Note: the PDK is modified. The flow below ran on ASAP7 with modified .lib files, in which the cells' delays, pin capacitances and power were randomly rescaled. The results are therefore not those of the original ASAP7. The other PDK files (.lef, .gds, wire RC) are unchanged.

===== src/rtl/writeback_buffer_if.sv =====
// Fill-side and main-memory-side handshake bundle for the write-back buffer.
// master = cache/memory environment, slave = writeback_buffer.
interface writeback_buffer_if #(
    parameter int ADDR_SIZE = 32,
    parameter int WORD_SIZE = 32
);
    logic                 in_valid;
    logic                 in_ready;
    logic [ADDR_SIZE-1:0] in_addr;
    logic [WORD_SIZE-1:0] in_data;
    logic                 mm_we;
    logic [ADDR_SIZE-1:0] mm_addr;
    logic [WORD_SIZE-1:0] mm_data;
    logic                 mm_valid;

    modport master (
        output in_valid, in_addr, in_data, mm_valid,
        input  in_ready, mm_we, mm_addr, mm_data
    );

    modport slave (
        input  in_valid, in_addr, in_data, mm_valid,
        output in_ready, mm_we, mm_addr, mm_data
    );
endinterface


===== src/rtl/writeback_buffer.sv =====
// Line-granular write-back buffer: FIFO of victim lines drained to main memory.
// Define WB_FORWARD_EN to add the lk_data/lk_fwd read-forwarding outputs.
module writeback_buffer #(
    parameter int WORD_SIZE      = 32,
    parameter int WORDS_PER_LINE = 8,
    parameter int DEPTH          = 2,
    parameter int ADDR_SIZE      = 32
) (
    input  logic                 clk,
    input  logic                 reset,
    writeback_buffer_if.slave    bus,
    input  logic [ADDR_SIZE-1:0] lk_addr,
    output logic                 lk_hit,
    output logic                 empty,
    output logic                 full
`ifdef WB_FORWARD_EN
    ,
    output logic [WORD_SIZE-1:0] lk_data,
    output logic                 lk_fwd
`endif
);
    localparam int OFS = $clog2(WORDS_PER_LINE * (WORD_SIZE / 8));
    localparam int BW  = ADDR_SIZE - OFS;
    localparam int CW  = $clog2(WORDS_PER_LINE);
    localparam int PW  = (DEPTH > 1) ? $clog2(DEPTH) : 1;
    localparam logic [CW-1:0] LAST = CW'(WORDS_PER_LINE - 1);

    typedef enum logic [1:0] {E_FREE, E_FILLING, E_READY, E_DRAINING} ent_t;
    typedef enum logic [1:0] {D_IDLE, D_DRAIN, D_GAP} dst_t;

    ent_t [DEPTH-1:0]                                st, st_nxt;
    logic [DEPTH-1:0][BW-1:0]                        base_q;
    logic [DEPTH-1:0][WORDS_PER_LINE-1:0][WORD_SIZE-1:0] line_q;
    logic [PW-1:0] wr_ptr, rd_ptr;
    logic [CW-1:0] cnt, drain_idx;
    dst_t          dstate, dnxt;
    logic          fire, drain_last, all_free, none_free;
    logic          mm_we, in_ready;
    logic [ADDR_SIZE-1:0] mm_addr;
    logic [WORD_SIZE-1:0] mm_data;
    logic [BW-1:0] lk_base;
    logic          unused_ok;

    function automatic logic [PW-1:0] inc(input logic [PW-1:0] p);
        return (p == PW'(DEPTH - 1)) ? '0 : p + PW'(1);
    endfunction

    // A started line always completes, so mid-fill ignores entry state.
    assign in_ready     = (cnt != '0) || (st[wr_ptr] == E_FREE);
    assign fire         = bus.in_valid && in_ready;
    assign lk_base      = lk_addr[ADDR_SIZE-1:OFS];
    assign bus.in_ready = in_ready;
    assign bus.mm_we    = mm_we;
    assign bus.mm_addr  = mm_addr;
    assign bus.mm_data  = mm_data;
    assign unused_ok    = ^{bus.in_addr[OFS-1:0], lk_addr[OFS-1:0]};

    // Fill and drain never touch the same entry in one cycle: the fill entry
    // is FREE/FILLING while the drain entry is READY/DRAINING.
    always_comb begin
        st_nxt = st;
        if (fire)
            st_nxt[wr_ptr] = (cnt == LAST) ? E_READY : E_FILLING;
        if (dstate == D_IDLE && st[rd_ptr] == E_READY)
            st_nxt[rd_ptr] = E_DRAINING;
        if (drain_last)
            st_nxt[rd_ptr] = E_FREE;
    end

    always_comb begin
        all_free  = 1'b1;
        none_free = 1'b1;
        for (int i = 0; i < DEPTH; i++) begin
            if (st_nxt[i] == E_FREE) none_free = 1'b0;
            else                     all_free  = 1'b0;
        end
    end

    always_ff @(posedge clk) begin
        if (reset) begin
            st     <= '{default: E_FREE};
            wr_ptr <= '0;
            cnt    <= '0;
            empty  <= 1'b1;
            full   <= 1'b0;
        end else begin
            st    <= st_nxt;
            empty <= all_free;
            full  <= none_free;
            if (fire) begin
                if (cnt == LAST) begin
                    cnt    <= '0;
                    wr_ptr <= inc(wr_ptr);
                end else begin
                    cnt <= cnt + CW'(1);
                end
            end
        end
    end

    always_ff @(posedge clk) begin
        if (fire) begin
            line_q[wr_ptr][cnt] <= bus.in_data;
            if (cnt == '0) base_q[wr_ptr] <= bus.in_addr[ADDR_SIZE-1:OFS];
        end
    end

    always_ff @(posedge clk) begin
        if (reset) begin
            dstate    <= D_IDLE;
            rd_ptr    <= '0;
            drain_idx <= '0;
        end else begin
            dstate <= dnxt;
            if (dstate == D_DRAIN && bus.mm_valid)
                drain_idx <= (drain_idx == LAST) ? '0 : drain_idx + CW'(1);
            if (drain_last) rd_ptr <= inc(rd_ptr);
        end
    end

    // GAP forces one low cycle of mm_we so every line is a fresh request.
    always_comb begin
        dnxt       = dstate;
        mm_we      = 1'b0;
        mm_addr    = '0;
        mm_data    = '0;
        drain_last = 1'b0;
        case (dstate)
            D_IDLE:  if (st[rd_ptr] == E_READY) dnxt = D_DRAIN;
            D_DRAIN: begin
                mm_we   = 1'b1;
                mm_addr = {2'b00, base_q[rd_ptr], {(OFS-2){1'b0}}};
                mm_data = line_q[rd_ptr][drain_idx];
                if (bus.mm_valid && drain_idx == LAST) begin
                    drain_last = 1'b1;
                    dnxt       = D_GAP;
                end
            end
            D_GAP:   dnxt = D_IDLE;
            default: dnxt = D_IDLE;
        endcase
    end

    always_comb begin
        lk_hit = 1'b0;
        for (int i = 0; i < DEPTH; i++)
            if (st[i] != E_FREE && base_q[i] == lk_base) lk_hit = 1'b1;
    end

`ifdef WB_FORWARD_EN
    logic [CW-1:0] lk_word;
    logic [PW-1:0] fwd_idx;
    assign lk_word = lk_addr[OFS-1:OFS-CW];

    // Walk oldest to newest from rd_ptr so the newest match wins.
    always_comb begin
        lk_fwd  = 1'b0;
        lk_data = '0;
        fwd_idx = rd_ptr;
        for (int k = 0; k < DEPTH; k++) begin
            fwd_idx = PW'((int'(rd_ptr) + k) % DEPTH);
            if (base_q[fwd_idx] == lk_base &&
                (st[fwd_idx] == E_READY || st[fwd_idx] == E_DRAINING ||
                 (st[fwd_idx] == E_FILLING && cnt > lk_word))) begin
                lk_fwd  = 1'b1;
                lk_data = line_q[fwd_idx][lk_word];
            end
        end
    end
`endif
endmodule

===== src/flat_wrapper.sv =====
// flat-port wrapper written by rule: the top's interface ports become plain ports
module writeback_buffer_flat 
#(
    parameter int WORD_SIZE      = 32,
    parameter int WORDS_PER_LINE = 8,
    parameter int DEPTH          = 2,
    parameter int ADDR_SIZE      = 32
)
  (clk, reset, lk_addr, lk_hit, empty, full, bus_in_valid, bus_in_addr, bus_in_data, bus_mm_valid, bus_in_ready, bus_mm_we, bus_mm_addr, bus_mm_data);
  writeback_buffer_if #(.ADDR_SIZE(ADDR_SIZE), .WORD_SIZE(WORD_SIZE)) bus_i ();
  input  logic clk;
  input  logic reset;
  input  logic [ADDR_SIZE-1:0] lk_addr;
  output logic lk_hit;
  output logic empty;
  output logic full;
  input wire logic [$bits(bus_i.in_valid)-1:0] bus_in_valid;
  input wire logic [$bits(bus_i.in_addr)-1:0] bus_in_addr;
  input wire logic [$bits(bus_i.in_data)-1:0] bus_in_data;
  input wire logic [$bits(bus_i.mm_valid)-1:0] bus_mm_valid;
  output wire logic [$bits(bus_i.in_ready)-1:0] bus_in_ready;
  output wire logic [$bits(bus_i.mm_we)-1:0] bus_mm_we;
  output wire logic [$bits(bus_i.mm_addr)-1:0] bus_mm_addr;
  output wire logic [$bits(bus_i.mm_data)-1:0] bus_mm_data;
  assign bus_i.in_valid = bus_in_valid;
  assign bus_i.in_addr = bus_in_addr;
  assign bus_i.in_data = bus_in_data;
  assign bus_i.mm_valid = bus_mm_valid;
  assign bus_in_ready = bus_i.in_ready;
  assign bus_mm_we = bus_i.mm_we;
  assign bus_mm_addr = bus_i.mm_addr;
  assign bus_mm_data = bus_i.mm_data;
  writeback_buffer #(.WORD_SIZE(WORD_SIZE), .WORDS_PER_LINE(WORDS_PER_LINE), .DEPTH(DEPTH), .ADDR_SIZE(ADDR_SIZE)) u_core (.clk(clk), .reset(reset), .bus(bus_i), .lk_addr(lk_addr), .lk_hit(lk_hit), .empty(empty), .full(full));
endmodule

===== config.mk =====
export PLATFORM = asap7
export DESIGN_NAME = writeback_buffer_flat
export DESIGN_NICKNAME = d
export VERILOG_FILES = /design/src/rtl/writeback_buffer_if.sv /design/src/rtl/writeback_buffer.sv /design/src/flat_wrapper.sv
export SDC_FILE = /design/constraint.sdc
export NUM_CORES = 1
export LEC_CHECK = 0
export ABC_AREA = 1
export BUFFER_PORTS_ARGS = -buffer_cell BUFx4_ASAP7_75t_R
export CAP_MARGIN = 15
export CORE_ASPECT_RATIO = 0.6
export CORE_MARGIN = 1.2
export CORE_UTILIZATION = 41
export CORNER = WC
export CTS_CLUSTER_DIAMETER = 50
export DETAILED_ROUTE_END_ITERATION = 10
export HOLD_SLACK_MARGIN = 12.0
export PLACE_DENSITY_LB_ADDON = 0.1
export SYNTH_ARGS = -nofsm -noshare
export SYNTH_HDL_FRONTEND = slang
export SYNTH_SLANG_ARGS = --single-unit
export WC_NLDM_LIB_FILES = /design/modified/asap7sc7p5t_AO_RVT_SS_nldm_211120.lib /design/modified/asap7sc7p5t_INVBUF_RVT_SS_nldm_220122.lib /design/modified/asap7sc7p5t_OA_RVT_SS_nldm_211120.lib /design/modified/asap7sc7p5t_SIMPLE_RVT_SS_nldm_211120.lib /design/modified/asap7sc7p5t_SEQ_RVT_SS_nldm_220123.lib

===== constraint.sdc =====
# times in ps, capacitances in fF
create_clock -name clk -period 640 [get_ports clk]
set_input_delay 64 -clock clk [delete_from_list [all_inputs] [get_ports clk]]
set_output_delay 64 -clock clk [all_outputs]
set_load 2 [all_outputs]

===== asap7_excerpts/config.mk =====
# Excerpt of asap7/config.mk
# A value set with ?= is a default, which the design's own settings replace.
export DONT_USE_CELLS          = *x1p*_ASAP7* *xp*_ASAP7*
export DONT_USE_CELLS          += SDF* ICG*
export IO_PLACER_H             ?= M4
export IO_PLACER_V             ?= M5
export MIN_ROUTING_LAYER       ?= M2
export MIN_CLK_ROUTING_LAYER   ?= M4
export MAX_ROUTING_LAYER       ?= M7

===== asap7_excerpts/tech.lef =====
# Excerpt of asap7/lef/asap7_tech_1x_201209.lef
LAYER M2
  TYPE ROUTING ;
  DIRECTION HORIZONTAL ;
  WIDTH 0.018 ;
  PITCH 0.045 0.036 ;
END M2
LAYER M3
  TYPE ROUTING ;
  DIRECTION VERTICAL ;
  PITCH 0.036 ;
  WIDTH 0.018 ;
END M3
LAYER M4
  TYPE ROUTING ;
  DIRECTION HORIZONTAL ;
  PITCH 0.048 ;
  WIDTH 0.024 ;
END M4
LAYER M5
  TYPE ROUTING ;
  DIRECTION VERTICAL ;
  PITCH 0.048 ;
  WIDTH 0.024 ;
END M5
LAYER M6
  TYPE ROUTING ;
  DIRECTION HORIZONTAL ;
  PITCH 0.064 ;
  WIDTH 0.032 ;
END M6
LAYER M7
  TYPE ROUTING ;
  DIRECTION VERTICAL ;
  PITCH 0.064 ;
  WIDTH 0.032 ;
  TYPE ROUTING ;
  DIRECTION VERTICAL ;
END M7
# Excerpt of asap7/lef/asap7sc7p5t_28_R_1x_220121a.lef
SITE asap7sc7p5t
  CLASS CORE ;
  SIZE 0.054 BY 0.270 ;
END asap7sc7p5t

===== asap7_excerpts/setRC.tcl =====
# Excerpt of asap7/setRC.tcl
# kohm/um and fF/um, for estimates until the routed wires are extracted.
set_layer_rc -layer M2 -resistance 4.62311E-02 -capacitance 1.84542E-01
set_layer_rc -layer M3 -resistance 3.63251E-02 -capacitance 1.53955E-01
set_layer_rc -layer M4 -resistance 2.03083E-02 -capacitance 1.89434E-01
set_layer_rc -layer M5 -resistance 1.93005E-02 -capacitance 1.71593E-01
set_layer_rc -layer M6 -resistance 1.18619E-02 -capacitance 1.76146E-01
set_layer_rc -layer M7 -resistance 1.25311E-02 -capacitance 1.47030E-01
set_wire_rc -signal -resistance 3.23151E-02 -capacitance 1.73323E-01
set_wire_rc -clock -resistance 5.13971E-02 -capacitance 1.44549E-01

===== asap7_excerpts/modified/cells.lib =====
/* modified .lib (not the original values) */
/* An excerpt, not the whole library; the values are the modified ones that the flow read. It holds,
   for a selection of cell families, the type with the most instances after synthesis (run 1). It
   also covers part of the worst setup path after synthesis (run 1). Some of that path's arcs have
   their delay table, with only the index points near the path's slews and loads. Of an arc's
   conditions, only those that set its delay on the path are kept. Further tables are examples, with
   their first few index points only. All files have the units and conditions of the first. Other
   cells, attributes and tables are omitted. */
/* /design/modified/asap7sc7p5t_AO_RVT_SS_nldm_211120.lib (modified) */
library (asap7sc7p5t_AO_RVT_SS_nldm_211120) {
  delay_model : table_lookup;
  capacitive_load_unit (1,ff);
  leakage_power_unit : "1pW";
  time_unit : "1ps";
  voltage_unit : "1V";
  input_threshold_pct_fall : 50;
  input_threshold_pct_rise : 50;
  nom_voltage : 0.63;
  output_threshold_pct_fall : 50;
  output_threshold_pct_rise : 50;
  slew_lower_threshold_pct_fall : 10;
  slew_lower_threshold_pct_rise : 10;
  slew_upper_threshold_pct_fall : 90;
  slew_upper_threshold_pct_rise : 90;
  lu_table_template (delay_template_7x7_x1) {
    variable_1 : input_net_transition;
    variable_2 : total_output_net_capacitance;
  }
  power_lut_template (power_template_7x7_x1) {
    variable_1 : input_transition_time;
    variable_2 : total_output_net_capacitance;
  }
  cell (AO21x1_ASAP7_75t_R) {
    area : 0.08748;
    leakage_power () {
      value : 1228.59;
    }
    pin (Y) {
      direction : output;
      function : "(A1 * A2) + (B)";
      max_capacitance : 46.08;
      internal_power () {
        related_pin : "B";
        when : "(!A1 * !A2)";
        rise_power (power_template_7x7_x1) {
          index_1 ("5, 10, 20");
          index_2 ("0.72, 1.44, 2.88");
          values ( \
            "0.0586229, 0.060546, 0.0620157", \
            "0.0569247, 0.0589223, 0.0605308", \
            "0.0538026, 0.05557, 0.0575713" \
          );
        }
      }
    }
    pin (A1) {
      direction : input;
      capacitance : 0.40646;
    }
    pin (A2) {
      direction : input;
      capacitance : 0.417319;
    }
    pin (B) {
      direction : input;
      capacitance : 0.418021;
    }
  }
  cell (AOI21x1_ASAP7_75t_R) {
    area : 0.11664;
    pin (Y) {
      direction : output;
      function : "(!A1 * !B) + (!A2 * !B)";
      max_capacitance : 23.04;
      timing () {
        related_pin : "A1";
        timing_sense : negative_unate;
        timing_type : combinational;
        cell_rise (delay_template_7x7_x1) {
          index_1 ("20, 40");
          index_2 ("2.88, 5.76, 11.52");
          values ( \
            "48.103, 75.6284, 130.113", \
            "55.1845, 82.8921, 137.477" \
          );
        }
      }
    }
    pin (A1) {
      direction : input;
      capacitance : 0.813265;
    }
    pin (A2) {
      direction : input;
      capacitance : 0.699428;
    }
    pin (B) {
      direction : input;
      capacitance : 0.842417;
    }
  }
}
/* /design/modified/asap7sc7p5t_INVBUF_RVT_SS_nldm_220122.lib (modified) */
library (asap7sc7p5t_INVBUF_RVT_SS_nldm_211120) {
  lu_table_template (delay_template_7x7_x1) {
    variable_1 : input_net_transition;
    variable_2 : total_output_net_capacitance;
  }
  cell (BUFx2_ASAP7_75t_R) {
    area : 0.0729;
    leakage_power () {
      value : 1527.58;
    }
    pin (Y) {
      direction : output;
      function : "A";
      max_capacitance : 92.16;
    }
    pin (A) {
      direction : input;
      capacitance : 0.43559;
    }
  }
  cell (BUFx4f_ASAP7_75t_R) {
    area : 0.11664;
    pin (Y) {
      direction : output;
      function : "A";
      max_capacitance : 184.32;
      timing () {
        related_pin : "A";
        timing_sense : positive_unate;
        timing_type : combinational;
        cell_fall (delay_template_7x7_x1) {
          index_1 ("10, 20, 40");
          index_2 ("2.88, 5.76, 11.52");
          values ( \
            "23.6549, 27.5276, 34.1695", \
            "26.7423, 30.6091, 37.2506", \
            "32.6387, 36.5458, 43.1825" \
          );
        }
      }
    }
    pin (A) {
      direction : input;
      capacitance : 0.815806;
    }
  }
  cell (INVx1_ASAP7_75t_R) {
    area : 0.04374;
    leakage_power () {
      value : 862.733;
    }
    pin (Y) {
      direction : output;
      function : "!A";
      max_capacitance : 46.08;
    }
    pin (A) {
      direction : input;
      capacitance : 0.486163;
    }
  }
  cell (INVx5_ASAP7_75t_R) {
    area : 0.10206;
    pin (Y) {
      direction : output;
      function : "!A";
      max_capacitance : 184.32;
      timing () {
        related_pin : "A";
        timing_sense : negative_unate;
        timing_type : combinational;
        cell_rise (delay_template_7x7_x1) {
          index_1 ("20, 40, 80, 160");
          index_2 ("2.88, 5.76, 11.52, 23.04");
          values ( \
            "16.958, 22.3345, 31.7718, 50.6386", \
            "22.4293, 29.9657, 41.2991, 60.0234", \
            "29.3196, 39.6988, 55.7372, 78.9205", \
            "38.1117, 52.6929, 74.7752, 107.288" \
          );
        }
      }
    }
    pin (A) {
      direction : input;
      capacitance : 2.26614;
    }
  }
}
/* /design/modified/asap7sc7p5t_OA_RVT_SS_nldm_211120.lib (modified) */
library (asap7sc7p5t_OA_RVT_SS_nldm_211120) {
  lu_table_template (delay_template_7x7_x1) {
    variable_1 : input_net_transition;
    variable_2 : total_output_net_capacitance;
  }
  cell (OA21x2_ASAP7_75t_R) {
    area : 0.10206;
    leakage_power () {
      value : 2695.33;
    }
    pin (Y) {
      direction : output;
      function : "(A1 * B) + (A2 * B)";
      max_capacitance : 92.16;
      timing () {
        related_pin : "B";
        timing_sense : positive_unate;
        timing_type : combinational;
        when : "(A1 * !A2)";
        cell_rise (delay_template_7x7_x1) {
          index_1 ("20, 40");
          index_2 ("1.44, 2.88");
          values ( \
            "48.9808, 57.0342", \
            "55.8606, 63.9093" \
          );
        }
      }
    }
    pin (A1) {
      direction : input;
      capacitance : 0.430924;
    }
    pin (A2) {
      direction : input;
      capacitance : 0.456056;
    }
    pin (B) {
      direction : input;
      capacitance : 0.446551;
    }
  }
}
/* /design/modified/asap7sc7p5t_SIMPLE_RVT_SS_nldm_211120.lib (modified) */
library (asap7sc7p5t_SIMPLE_RVT_SS_nldm_211120) {
  lu_table_template (delay_template_7x7_x1) {
    variable_1 : input_net_transition;
    variable_2 : total_output_net_capacitance;
  }
  power_lut_template (power_template_7x7_x1) {
    variable_1 : input_transition_time;
    variable_2 : total_output_net_capacitance;
  }
  cell (AND3x1_ASAP7_75t_R) {
    area : 0.08748;
    leakage_power () {
      value : 1025.3;
    }
    pin (Y) {
      direction : output;
      function : "(A * B * C)";
      max_capacitance : 46.08;
      timing () {
        related_pin : "A";
        timing_sense : positive_unate;
        timing_type : combinational;
        cell_rise (delay_template_7x7_x1) {
          index_1 ("5, 10, 20");
          index_2 ("0.72, 1.44, 2.88");
          values ( \
            "50.8099, 60.053, 76.0883", \
            "52.7278, 61.9164, 77.9976", \
            "57.1241, 66.3397, 82.4096" \
          );
        }
      }
    }
    pin (A) {
      direction : input;
      capacitance : 0.477341;
    }
    pin (B) {
      direction : input;
      capacitance : 0.444686;
    }
    pin (C) {
      direction : input;
      capacitance : 0.443998;
    }
  }
  cell (NAND2x1_ASAP7_75t_R) {
    area : 0.08748;
    leakage_power () {
      value : 1040.3;
    }
    pin (Y) {
      direction : output;
      function : "(!A) + (!B)";
      max_capacitance : 46.08;
      timing () {
        related_pin : "B";
        timing_sense : negative_unate;
        timing_type : combinational;
        cell_rise (delay_template_7x7_x1) {
          index_1 ("20, 40");
          index_2 ("0.72, 1.44, 2.88");
          values ( \
            "17.899, 22.7661, 32.5042", \
            "23.5676, 29.9755, 40.0069" \
          );
        }
      }
      internal_power () {
        related_pin : "B";
        rise_power (power_template_7x7_x1) {
          index_1 ("5, 10");
          index_2 ("0.72, 1.44, 2.88");
          values ( \
            "0.191994, 0.197999, 0.202368", \
            "0.184109, 0.191628, 0.196836" \
          );
        }
      }
    }
    pin (A) {
      direction : input;
      capacitance : 0.91565;
    }
    pin (B) {
      direction : input;
      capacitance : 0.9152;
    }
  }
  cell (NOR2x1_ASAP7_75t_R) {
    area : 0.08748;
    leakage_power () {
      value : 1041.45;
    }
    pin (Y) {
      direction : output;
      function : "(!A * !B)";
      max_capacitance : 46.08;
      timing () {
        related_pin : "A";
        timing_sense : negative_unate;
        timing_type : combinational;
        cell_rise (delay_template_7x7_x1) {
          index_1 ("5, 10");
          index_2 ("0.72, 1.44");
          values ( \
            "20.917, 27.8922", \
            "23.3652, 30.3921" \
          );
        }
      }
    }
    pin (A) {
      direction : input;
      capacitance : 0.949607;
    }
    pin (B) {
      direction : input;
      capacitance : 0.965211;
    }
  }
  cell (OR3x1_ASAP7_75t_R) {
    area : 0.08748;
    leakage_power () {
      value : 1189.72;
    }
    pin (Y) {
      direction : output;
      function : "(A) + (B) + (C)";
      max_capacitance : 46.08;
      timing () {
        related_pin : "A";
        timing_sense : positive_unate;
        timing_type : combinational;
        cell_rise (delay_template_7x7_x1) {
          index_1 ("5, 10, 20");
          index_2 ("0.72, 1.44, 2.88");
          values ( \
            "18.6733, 23.4039, 32.4687", \
            "20.3661, 25.12, 34.2275", \
            "23.7421, 28.4708, 37.4748" \
          );
        }
      }
    }
    pin (A) {
      direction : input;
      capacitance : 0.439343;
    }
    pin (B) {
      direction : input;
      capacitance : 0.408722;
    }
    pin (C) {
      direction : input;
      capacitance : 0.409139;
    }
  }
  cell (TIELOx1_ASAP7_75t_R) {
    area : 0.04374;
    leakage_power () {
      value : 2.10933;
    }
    pin (L) {
      direction : output;
      function : "0";
    }
  }
  cell (XOR2x2_ASAP7_75t_R) {
    area : 0.16038;
    leakage_power () {
      value : 3061.12;
    }
    pin (Y) {
      direction : output;
      function : "(A * !B) + (!A * B)";
      max_capacitance : 92.16;
      timing () {
        related_pin : "A";
        timing_sense : positive_unate;
        timing_type : combinational;
        when : "!B";
        cell_rise (delay_template_7x7_x1) {
          index_1 ("5, 10, 20");
          index_2 ("1.44, 2.88, 5.76");
          values ( \
            "27.8611, 33.0108, 41.8836", \
            "29.0896, 34.2283, 43.0949", \
            "31.2059, 36.3444, 45.1967" \
          );
        }
      }
    }
    pin (A) {
      direction : input;
      capacitance : 0.855728;
    }
    pin (B) {
      direction : input;
      capacitance : 0.910168;
    }
  }
}
/* /design/modified/asap7sc7p5t_SEQ_RVT_SS_nldm_220123.lib (modified) */
library (asap7sc7p5t_SEQ_RVT_SS_nldm_220123) {
  lu_table_template (delay_template_7x7) {
    variable_1 : input_net_transition;
    variable_2 : total_output_net_capacitance;
  }
  power_lut_template (passive_power_template_7x1) {
    variable_1 : input_transition_time;
  }
  cell (DFFHQNx1_ASAP7_75t_R) {
    area : 0.2916;
    leakage_power () {
      value : 2361.18;
    }
    pin (QN) {
      direction : output;
      function : "IQN";
      max_capacitance : 46.08;
      timing () {
        related_pin : "CLK";
        timing_sense : non_unate;
        timing_type : rising_edge;
        cell_fall (delay_template_7x7) {
          index_1 ("5, 10, 20");
          index_2 ("0.72, 1.44");
          values ( \
            "83.4214, 93.4743", \
            "85.615, 95.6627", \
            "89.9937, 100.041" \
          );
        }
      }
    }
    pin (CLK) {
      direction : input;
      capacitance : 0.379642;
      internal_power () {
        when : "(!D * !QN)";
        fall_power (passive_power_template_7x1) {
          index_1 ("5, 10, 20");
          values ( \
            "0.315911, 0.314439, 0.311571" \
          );
        }
      }
    }
    pin (D) {
      direction : input;
      capacitance : 0.446017;
    }
    ff (IQN,IQNN) {
      clocked_on : "CLK";
      next_state : "!D";
    }
  }
}

Results with the modified .lib:
# == Word-level counts from Yosys, hierarchy flattened ==
# Index checks and enable logic that the tools add are counted.
# op_classes
add_sub_neg,4
multipliers,0
n_div,0
order_cmp,7
eq_ne,8
shift,0
n_mux,44
bitwise_logic,3
reduce_logical,22
# ops
cell,count
$mux W256,3
$bwmux W512,1
$demux W256 S1,1
$bmux W32 S3,1
$demux W32 S3,1
$mux W32,3
$mux W27,3
$bwmux W54,1
$eq A27 B27 Y1,2
$mux W30,1
$demux W27 S1,1
$mux W2,9
$mux W4,3
$mux W1,10
$logic_and A1 B1 Y1,9
$logic_not A2 Y1,4
$lt A3 B4 Y1 const B,2
$add A3 B1 Y3 const B,2
$eq A3 B3 Y1 const B,2
$mux W3,2
$reduce_and A2 Y1,3
$and A4 B4 Y4,1
$bwmux W4,1
$demux W2 S1,2
other kinds (15),20
# totals
ff_bits,582
latchBits,0
ramBits,0
rom_bits,0
inputBits,100
output_inout_bits,69
word_cells,115
mem_count,0

# == Longest topological paths before layout ==
# Gate-level depths: netlist (run 1).
# depth
depth_word,13
ltp_mapped,12
mapped_depth_nobuf,11

# == Least setup slack after synthesis (run 1) ==
# Ideal clock, no wire load.
# synth_path
kind,register to register
startpoint,register u_core.cnt[1]
endpoint,register u_core.line_q[118] in the netlist's numbering
setup_time_ps,35.7
t_arrival_ps,531.3
required_time_ps,604.3
setup_slack_ps,73.0
stages_incl_launch_ff,12
n_path_buf,3
synth_period_minus_slack_ps,567.0
cell_sequence,DFFHQNx1 -> BUFx4f -> NAND3x2 -> INVx4 -> AOI21x1 -> NAND2x2 -> INVx5 -> NAND2x1 -> BUFx3 -> BUFx3 -> NAND2x1 -> OA21x2
# synth_via
elab_chain_cells,7
# synth_rtl
element,line,source
start: declaration,writeback_buffer.sv:35,"logic [CW-1:0] cnt, drain_idx;"
start signal: assignment,writeback_buffer.sv:95,cnt <= cnt + CW'(1);
$lt A3 B4 Y1 (not written as such) or $ge A3 B1 Y1 (tied branches),writeback_buffer.sv:103,line_q[wr_ptr][cnt] <= bus.in_data;
$logic_and A1 B1 Y1 (not written as such),writeback_buffer.sv:103,
$mux W32 (not written as such),writeback_buffer.sv:103,
$demux W32 S3,writeback_buffer.sv:103,
$mux W256 (not written as such),writeback_buffer.sv:103,
$demux W256 S1,writeback_buffer.sv:103,
$bwmux W512,writeback_buffer.sv:103,
end signal: indexed assignment,writeback_buffer.sv:103,
end: declaration,writeback_buffer.sv:33,logic [DEPTH-1:0][WORDS_PER_LINE-1:0][WORD_SIZE-1:0] line_q;
# Several ways; a longest one is shown, not always the timed one.
# A chain may end at the register's enable or synchronous reset.

# == Final worst setup path (run 1) ==
# layout_path
startpoint,register u_core.rd_ptr
endpoint,output port bus_mm_data[17]
# layout_via
elab_chain_cells,5
# layout_rtl
element,line,source
start: declaration,writeback_buffer.sv:34,"logic [PW-1:0] wr_ptr, rd_ptr;"
start signal: assignment,writeback_buffer.sv:117,if (drain_last) rd_ptr <= inc(rd_ptr);
$mux W256 (not written as such) (2 in a row),writeback_buffer.sv:133,mm_data = line_q[rd_ptr][drain_idx];
$bmux W32 S3,writeback_buffer.sv:133,
$mux W32 (not written as such),writeback_buffer.sv:133,
$mux W32,writeback_buffer.sv:128,case (dstate)
end: declaration,flat_wrapper.sv:24,output wire logic [$bits(bus_i.mm_data)-1:0] bus_mm_data;
# Every way passes these cells. The select of a mux whose other input is x is not followed.

# == The excerpt's cells in the synthesized netlist (run 1) ==
# synth_cell_usage
cell,count,area_um2
NAND2x1,872,76.283
DFFHQNx1,582,169.711
AO21x1,526,46.014
BUFx2,384,27.994
INVx1,360,15.746
OA21x2,329,33.578
NOR2x1,231,20.208
OR3x1,102,8.923
AOI21x1,89,10.381
XOR2x2,12,1.925
AND3x1,3,0.262
BUFx4f,2,0.233
INVx5,1,0.102
TIELOx1,1,0.044
types not in the excerpt (20),237,28.577
total,3731,439.981

# == Slew, load and delay along the worst setup path after synthesis (run 1) ==
# Ideal clock, no wire load.
# synth_launch
kind,register to register
launch_clock_arrival_ps,0.0
# synth_path_arcs
cell,arc,edges,in_slew_ps,output_load_fF,cell_delay_ps
DFFHQNx1,CLK to QN,rise to fall,0.0,0.82,82.6
BUFx4f,A to Y,fall to fall,38.5,5.91,36.3
NAND3x2,C to Y,fall to rise,19.0,4.27,36.0
INVx4,A to Y,rise to fall,51.3,4.89,29.5
AOI21x1,A1 to Y,fall to rise,30.7,7.22,93.3
NAND2x2,B to Y,rise to fall,166.6,4.89,50.4
INVx5,A to Y,fall to rise,61.6,8.48,41.8
NAND2x1,B to Y,rise to fall,50.7,0.99,21.4
BUFx3,A to Y,fall to fall,23.9,7.68,37.3
BUFx3,A to Y,fall to fall,27.7,7.77,38.5
NAND2x1,B to Y,fall to rise,28.0,0.45,18.1
OA21x2,B to Y,rise to rise,28.2,0.45,46.2
# synth_path_end
t_arrival_ps,531.3
required_time_ps,604.3
setup_slack_ps,73.0

Results with the modified .lib:
==> results of run 1 <==
[worst max-delay path by stage]
| stage | from | end |
|---|---|---|
| after global routing | u_core.rd_ptr$_SDFFE_PP0P_ | bus_mm_data[4] |
| after global placement | u_core.rd_ptr$_SDFFE_PP0P_ | bus_mm_data[16] |
| after floorplan | u_core.cnt[1]$_SDFFE_PP0P_ | u_core.line_q[118]$_DFFE_PP_ |
| after detailed placement | u_core.drain_idx[0]$_SDFFE_PP0P_ | bus_mm_data[16] |
| final | u_core.rd_ptr$_SDFFE_PP0P_ | bus_mm_data[17] |
| after CTS | u_core.drain_idx[0]$_SDFFE_PP0P_ | bus_mm_data[4] |
[logic make-up (layout without fill, tap and decap cells)]
group / count (synthesis) / after routing / share of synthesized area
simple gates: 1280 / 1280 / 0.263
flops: 582 / 582 / 0.386
compound gates: 1048 / 1048 / 0.234
other cells: 1 / 5 / 0.0000994
buf+inv: 804 / 831 / 0.111
xor+xnor: 16 / 16 / 0.00583
[timing repair]
item | 4_1_cts | 5_1_grt
hold endpoints to repair | 163 | 0
setup buffers | 31 | 5
resized for setup | 107 | 35
endpoints found under the setup margin | 32 | 56
hold buffers | 60 | 0
gates cloned | 14 | 1
pin swaps | 63 | 37
[routing by layer]
metal | track usage | share of wire
M2 | 0.296 | 0.44
M3 | 0.208 | 0.43
M4 | 0.0373 | 0.11
M5 | 0.0145 | 0.022
M6 | 0 | 0
M7 | 0 | 0
[sequential cells by signal, indices dropped and copies added (netlist names)]
signal / count
u_core.full: 1
u_core.line_q: 512
u_core.st: 4
u_core.drain_idx: 3
u_core.base_q: 54
u_core.empty: 1
u_core.dstate: 2
u_core.cnt: 3
u_core.rd_ptr: 1
u_core.wr_ptr: 1
[report_power, final]
part	internal [W]	leakage, nW	total (W)	switching, W
Combinational	0.000211	4150	0.000381	0.000165
Sequential	0.000724	1380	0.000790	0.0000644
Clock	0.000360	262	0.000641	0.000281
Total	0.00130	5790	0.00181	0.000511
[placed cells by master (no fill, tap or decap), types with 25 or more instances in the layout]
cell type,count
NAND3x1,39
BUFx6f,60
BUFx4,134
BUFx16f,32
BUFx3,78
AOI21x1,89
OAI22x1,25
OA21x2,329
OAI21x1,70
AO21x1,526
BUFx12f,28
NAND2x1,862
BUFx2,66
OR3x1,102
NOR2x1,231
DFFHQNx1,579
INVx1,347
[cell type report]
type | count | share of cell area
clock inverter | 12 | 0.00309
tie | 5 | 0.000459
tap | 233 | 0.0143
inverter | 374 | 0.0366
sequential | 582 | 0.357
timing repair buffer | 392 | 0.0940
clock buffer | 53 | 0.0290
multi-input combinational | 2344 | 0.466
[metrics by stage]
step / util / area, µm² / power, W / TNS (ps) / setup WS [ps]
after floorplan: - / 440 / 0.00112 / 0 / 73.0
after global placement: 0.420 / 446 / 0.00117 / 0 / 7.65
after detailed placement: 0.420 / 446 / 0.00117 / 0 / 15.0
after CTS: 0.447 / 474 / 0.00182 / -1725 / -65.0
after global routing: 0.449 / 476 / 0.00187 / -2509 / -87.7
final: 0.449 / 476 / 0.00181 / -1529 / -57.4
[critical path, delay by kind of cell, from the launching register on]
family	cells	cell delay (ps)
AO/OA/AOI/OAI	1	55
flip-flops	1	125
AND/OR/NAND/NOR	5	167
buffers and inverters	5	170
==> results.py, run 1 <==
metrics = {
    "route": {
        "wl_m3_mm": 5.19,
        "drt_iter0_drc": 396,
        "wirelength_mm": 12.0,
        "wire_per_inst_um": 3.01,
        "vias": 31300,
        "wl_m4_mm": 1.27,
        "drcViolationCount": 0,
        "detail_route.first_pass.iterations": 4,
        "antenna_left": 0,
        "m2Wirelength_mm": 5.29,
        "viasPerCell": 7.83,
    },
    "power": {
        "max-vdd-ir-drop_uv": 2410,
        "leakagePower_nw": 5790,
        "cellPowerDensity_mw_per_mm2": 3810,
    },
    "hold_path": {
        "hp-start": "bus_in_data[14]",
        "hold_path_depth": 3,
        "hold_path.class": "input pin to register",
        "hold-path-endpoint": "u_core.line_q[334]$_DFFE_PP_",
    },
    "timing": {
        "max_slew_margin": 0.184,
        "tightestPinTransition_ps": 261,
        "max_freq_ghz": 1.43,
        "maxSlewViolCount": 0,
        "skew_ps": 9.67,
        "rsz0062_at_grt": "true",
        "whs_ps": 23.7,
        "period_share": 1.09,
        "period_needed_ps": 697,
        "setup_viol_count_final": 32,
        "final_hold_viol_count": 0,
        "timing.final.ws_setup_ps": -57.4,
    },
    "logic_synthesis": {
        "synth-seq-cells": 582,
        "yosysTopAreaCell": "DFFHQNx1",
        "synth.area.top_cells": "DFFHQNx1 (39%), NAND2x1 (17%), AO21x1 (10%)",
        "yosysSeqAreaShare": 0.386,
        "netlist-cell-type-count": 34,
        "synthTopCellsByCount": "NAND2x1 (872), DFFHQNx1 (582), AO21x1 (526)",
        "ys_async_sr_fraction": 0,
        "syn_area_per_cell_um2": 0.118,
        "synthFlopType": "DFFHQNx1",
        "synth.most_common_cell": "NAND2x1",
        "yosys_warnings": 1,
        "yosys.area.top_type_share": 0.386,
        "netlist_area_um2": 440,
        "synthCells": 3731,
    },
    "floorplan": {
        "core_mm2": 0.00106,
        "fp.dieW_um": 44.7,
        "ios": 169,
        "num_rows": 93,
        "dieArea_mm2": 0.00124,
        "chipHeight_um": 27.8,
        "initial_core_util": 0.415,
    },
    "setup_path": {
        "path_class": "register to primary output",
        "arrival_ps": 633,
        "rr_worst_depth": 9,
        "rrSetupSlack_ps": 32,
        "path_cells": "BUFx6f > BUFx4 > NAND2x1 > INVx1 > OR3x1 > NAND2x1 > AO21x1 > NOR2x1 > NOR2x1 > BUFx3 > BUFx4",
        "r2r_start": "u_core.st[3]$_SDFF_PP0_",
        "r2r-end": "u_core.base_q[5]$_DFFE_PP_",
        "cp_slowest_stage_delay_ps": 125,
        "critPathRequiredTime_ps": 576,
        "startpoint_type": "register",
        "slowest_stage": "DFFHQNx3",
        "critPathMaxFanout": 8,
        "cp-end-kind": "primary output",
    },
    "place": {
        "gp_congestion": 0.599,
        "dp.cells": 3821,
        "io_buffer_count": 153,
        "dp_hpwl_mm": 7.55,
    },
    "run_status": {
        "status": "finished with violations",
        "violations": "setup timing",
    },
    "clocking": {
        "cts_sinks": 582,
        "cts_max_level": 2,
        "clk_latency_ps": 110,
        "root_buffer": "BUFx8",
        "clk_pin_slew_worst_paths_ps": 18,
        "cts_tree": "done",
        "clockBufferDepth": 3,
        "numCtsBuffers": 36,
    },
    "grt": {
        "grt_max_degree": 54,
        "grt_pass1_vias": 27600,
        "grt_pass1_wl_mm": 17.2,
        "grt_remaining_overflow": 0,
        "globalRouteTotalUtil": 0.113,
    },
    "cells_and_area": {
        "layout.cells.non_filler": 3995,
        "diodes": 0,
        "fillers": 5274,
        "nets": 3835,
        "regArea_um2": 170,
        "area_delta_synth_final_pct": 8.19,
        "drive_gt1_frac": 0.229,
        "multiInputGateArea_um2": 222,
    },
    "run": {
        "maxCapViolCount": 0,
    },
}
No activity file was read; power rests on OpenSTA's default activity.
==> run 2: changes to the inputs <==
- ABC_AREA: 1 -> unset
Results with the modified .lib:
==> results.py, run 2 <==
metrics = {
    "run_status": {
        "status": "finished with violations",
        "violations": "setup timing",
    },
    "route": {
        "wirelength_mm": 9.87,
        "viasPerCell": 7.84,
        "detail_route.first_pass.iterations": 4,
        "wire_per_inst_um": 2.78,
        "drcViolationCount": 0,
        "wl_m4_um": 664,
        "m2Wirelength_mm": 4.72,
        "vias": 27800,
        "wl_m3_mm": 4.20,
        "antenna_left": 0,
        "drt_iter0_drc": 562,
    },
    "setup_path": {
        "critPathMaxFanout": 36,
        "r2r_start": "u_core.drain_idx[0]$_SDFFE_PP0P_",
        "startpoint": "u_core.rd_ptr$_SDFFE_PP0P_",
        "critPathRequiredTime_ps": 576,
        "path_class": "register to primary output",
        "cp-end-kind": "primary output",
        "arrival_ps": 662,
        "rrSetupSlack_ps": 41,
        "startpoint_type": "register",
        "r2r-end": "u_core.empty$_SDFF_PP1_",
        "rr_worst_depth": 8,
    },
    "cells_and_area": {
        "diodes": 0,
        "regArea_um2": 170,
        "final_common_cell": "AO21x1",
        "area_delta_synth_final_pct": 1.80,
        "biggestRegsByFlops": "u_core.line_q x512, u_core.base_q x54, u_core.st x4",
        "drive_gt1_frac": 0.273,
        "multiInputGateArea_um2": 201,
        "nets": 3385,
        "top_register": "u_core.line_q",
        "postLayoutCoreUtil": 0.421,
        "final_cell_mix": "AO21x1 (603), DFFHQNx1 (578), NOR2x1 (461), NAND2x1 (267), INVx1 (208)",
        "largest_reg_flops": 512,
        "fillers": 5110,
    },
    "logic_synthesis": {
        "synthCells": 3612,
        "synth-seq-cells": 582,
        "netlist-cell-type-count": 36,
        "synth.most_common_cell": "BUFx2",
        "synthFlopType": "DFFHQNx1",
        "synthTopCellsByCount": "BUFx2 (614), AO21x1 (603), DFFHQNx1 (582)",
        "ys_async_sr_fraction": 0,
        "syn_area_per_cell_um2": 0.121,
        "synth.area.top_cells": "DFFHQNx1 (39%), AO21x1 (12%), BUFx2 (10%)",
        "yosys.area.top_type_share": 0.389,
        "yosysSeqAreaShare": 0.389,
        "yosysTopAreaCell": "DFFHQNx1",
        "yosys_warnings": 1,
        "netlist_area_um2": 437,
    },
    "power": {
        "leakagePower_nw": 5150,
        "seqPwrFrac": 0.467,
        "cellPowerDensity_mw_per_mm2": 4270,
        "power_switching_w": 0.000538,
        "pwr-share-comb": 0.207,
        "max-vdd-ir-drop_uv": 1670,
        "p_sw_frac": 0.283,
        "internal-power_w": 0.00136,
        "clkPwrFrac": 0.326,
    },
    "timing": {
        "maxSlewViolCount": 0,
        "skew_ps": 9.83,
        "period_share": 1.13,
        "timing.final.ws_setup_ps": -85.7,
        "final_hold_viol_count": 0,
        "tightestPinTransition_ps": 239,
        "max_freq_ghz": 1.38,
        "rsz0062_at_grt": "true",
        "max_slew_margin": 0.254,
        "period_needed_ps": 726,
        "tns_ps": -2442,
        "setup_viol_count_final": 33,
    },
    "place": {
        "dp_hpwl_mm": 6.34,
        "gp_congestion": 0.564,
        "io_buffer_count": 153,
    },
    "grt": {
        "grt_remaining_overflow": 0,
        "globalRouteTotalUtil": 0.0930,
        "grt_pass1_wl_mm": 14.5,
        "grt_max_degree": 59,
        "grt_pass1_vias": 24800,
    },
    "hold_path": {
        "hold_path.class": "input pin to register",
        "hold-path-endpoint": "u_core.line_q[451]$_DFFE_PP_",
        "hp-start": "bus_in_data[3]",
        "hold_path_depth": 3,
    },
    "floorplan": {
        "ios": 169,
        "initial_core_util": 0.413,
        "num_rows": 93,
        "dieArea_mm2": 0.00123,
        "core_mm2": 0.00106,
        "chipHeight_um": 27.7,
        "fp.dieW_um": 44.5,
    },
    "clocking": {
        "cts_max_level": 2,
        "clockBufferDepth": 3,
        "numCtsBuffers": 35,
        "cts_tree": "done",
        "clk_pin_slew_worst_paths_ps": 18,
        "root_buffer": "BUFx8",
        "clk_latency_ps": 110,
        "cts_sinks": 582,
    },
    "run": {
        "maxCapViolCount": 0,
    },
}
## run 2: cell types whose count changed after synthesis, moves of 56 or more
cell	previous run	this run
AO21x1	526	603
OA211x2	1	136
OR2x2	10	97
INVx1	360	209
NOR2x1	231	474
OA21x2	329	165
NAND2x1	872	267
OAI21x1	70	126
OR3x1	102	4
AO221x1	0	62
AOI21x1	89	6
BUFx3	38	108
BUFx2	384	614
## run 2: worst max-delay path by stage
stage                 endpoint  slack (ps)
6_report       bus_mm_data[18]         -86
5_1_grt        bus_mm_data[26]        -112
4_1_cts         bus_mm_data[1]         -99
3_5_place_dp   bus_mm_data[29]        -0.4
3_3_place_gp   bus_mm_data[29]           4
2_1_floorplan   bus_mm_data[0]          81
## run 2: what timing repair did
item                                   in CTS  in global routing
setup endpoints to repair                  33                 33
setup buffers                               9                 11
endpoints found under the hold margin      89                  0
cloned                                      2                  4
gates resized for setup                    95                 53
hold buffers                               59                  0
pin swaps                                  19                 25
## run 2: cells by family after synthesis
| kind of cell | Yosys count | share of synthesized area |
|---|---|---|
| AO/OA/AOI/OAI | 1119 | 0.259 |
| buffers and inverters | 952 | 0.153 |
| AND/OR/NAND/NOR | 926 | 0.187 |
| flip-flops | 582 | 0.389 |
| XOR/XNOR | 32 | 0.0118 |
| other | 1 | 0.000100 |
## run 2: power by group through the flow
stage          clock network (W)  registers [W]  logic (W)
6_report                0.000619       0.000887   0.000394
5_1_grt                 0.000654       0.000896   0.000421
4_1_cts                 0.000629       0.000887   0.000394
3_5_place_dp                   0       0.000902   0.000384
3_3_place_gp                   0       0.000901   0.000381
2_1_floorplan                  0       0.000890   0.000472
## run 2: critical path, cell delays in order, from the launching register on
cell	delay [ps]
DFFHQNx3	125
BUFx6f	39
BUFx16f	34
NOR2x2	37
AO21x1	56
AO221x1	76
AO21x1	54
OA211x2	85
BUFx6f	28
## run 2: layout make-up
cell class                 count  area share
timing repair buffer         373      0.0954
inverter                     211      0.0217
multi-input combinational   2077       0.452
sequential                   582       0.382
tap                          233      0.0153
tie                            5    0.000492
clock inverter                 8     0.00325
clock buffer                  54      0.0300
## run 2: per-stage QoR
stage	hold slack (ps)	area (µm²)	power (W)	setup WS, ps	std cells
finish	21.1	444	0.00190	-85.7	3543
global route	16.8	444	0.00197	-112	3543
CTS	12.7	441	0.00191	-99.0	3528
detailed placement	92.3	417	0.00129	-0.404	3396
global placement	91.2	417	0.00128	3.93	3396
floorplan	89.1	437	0.00136	81.2	3616
## run 2: routing by layer
layer	track usage	vias to the layer above	share of wire
M7	0	-	0
M6	0	0	0
M5	0.0160	0	0.028
M4	0.0164	204	0.067
M3	0.169	1260	0.43
M2	0.253	15600	0.48
M1	-	10800	-
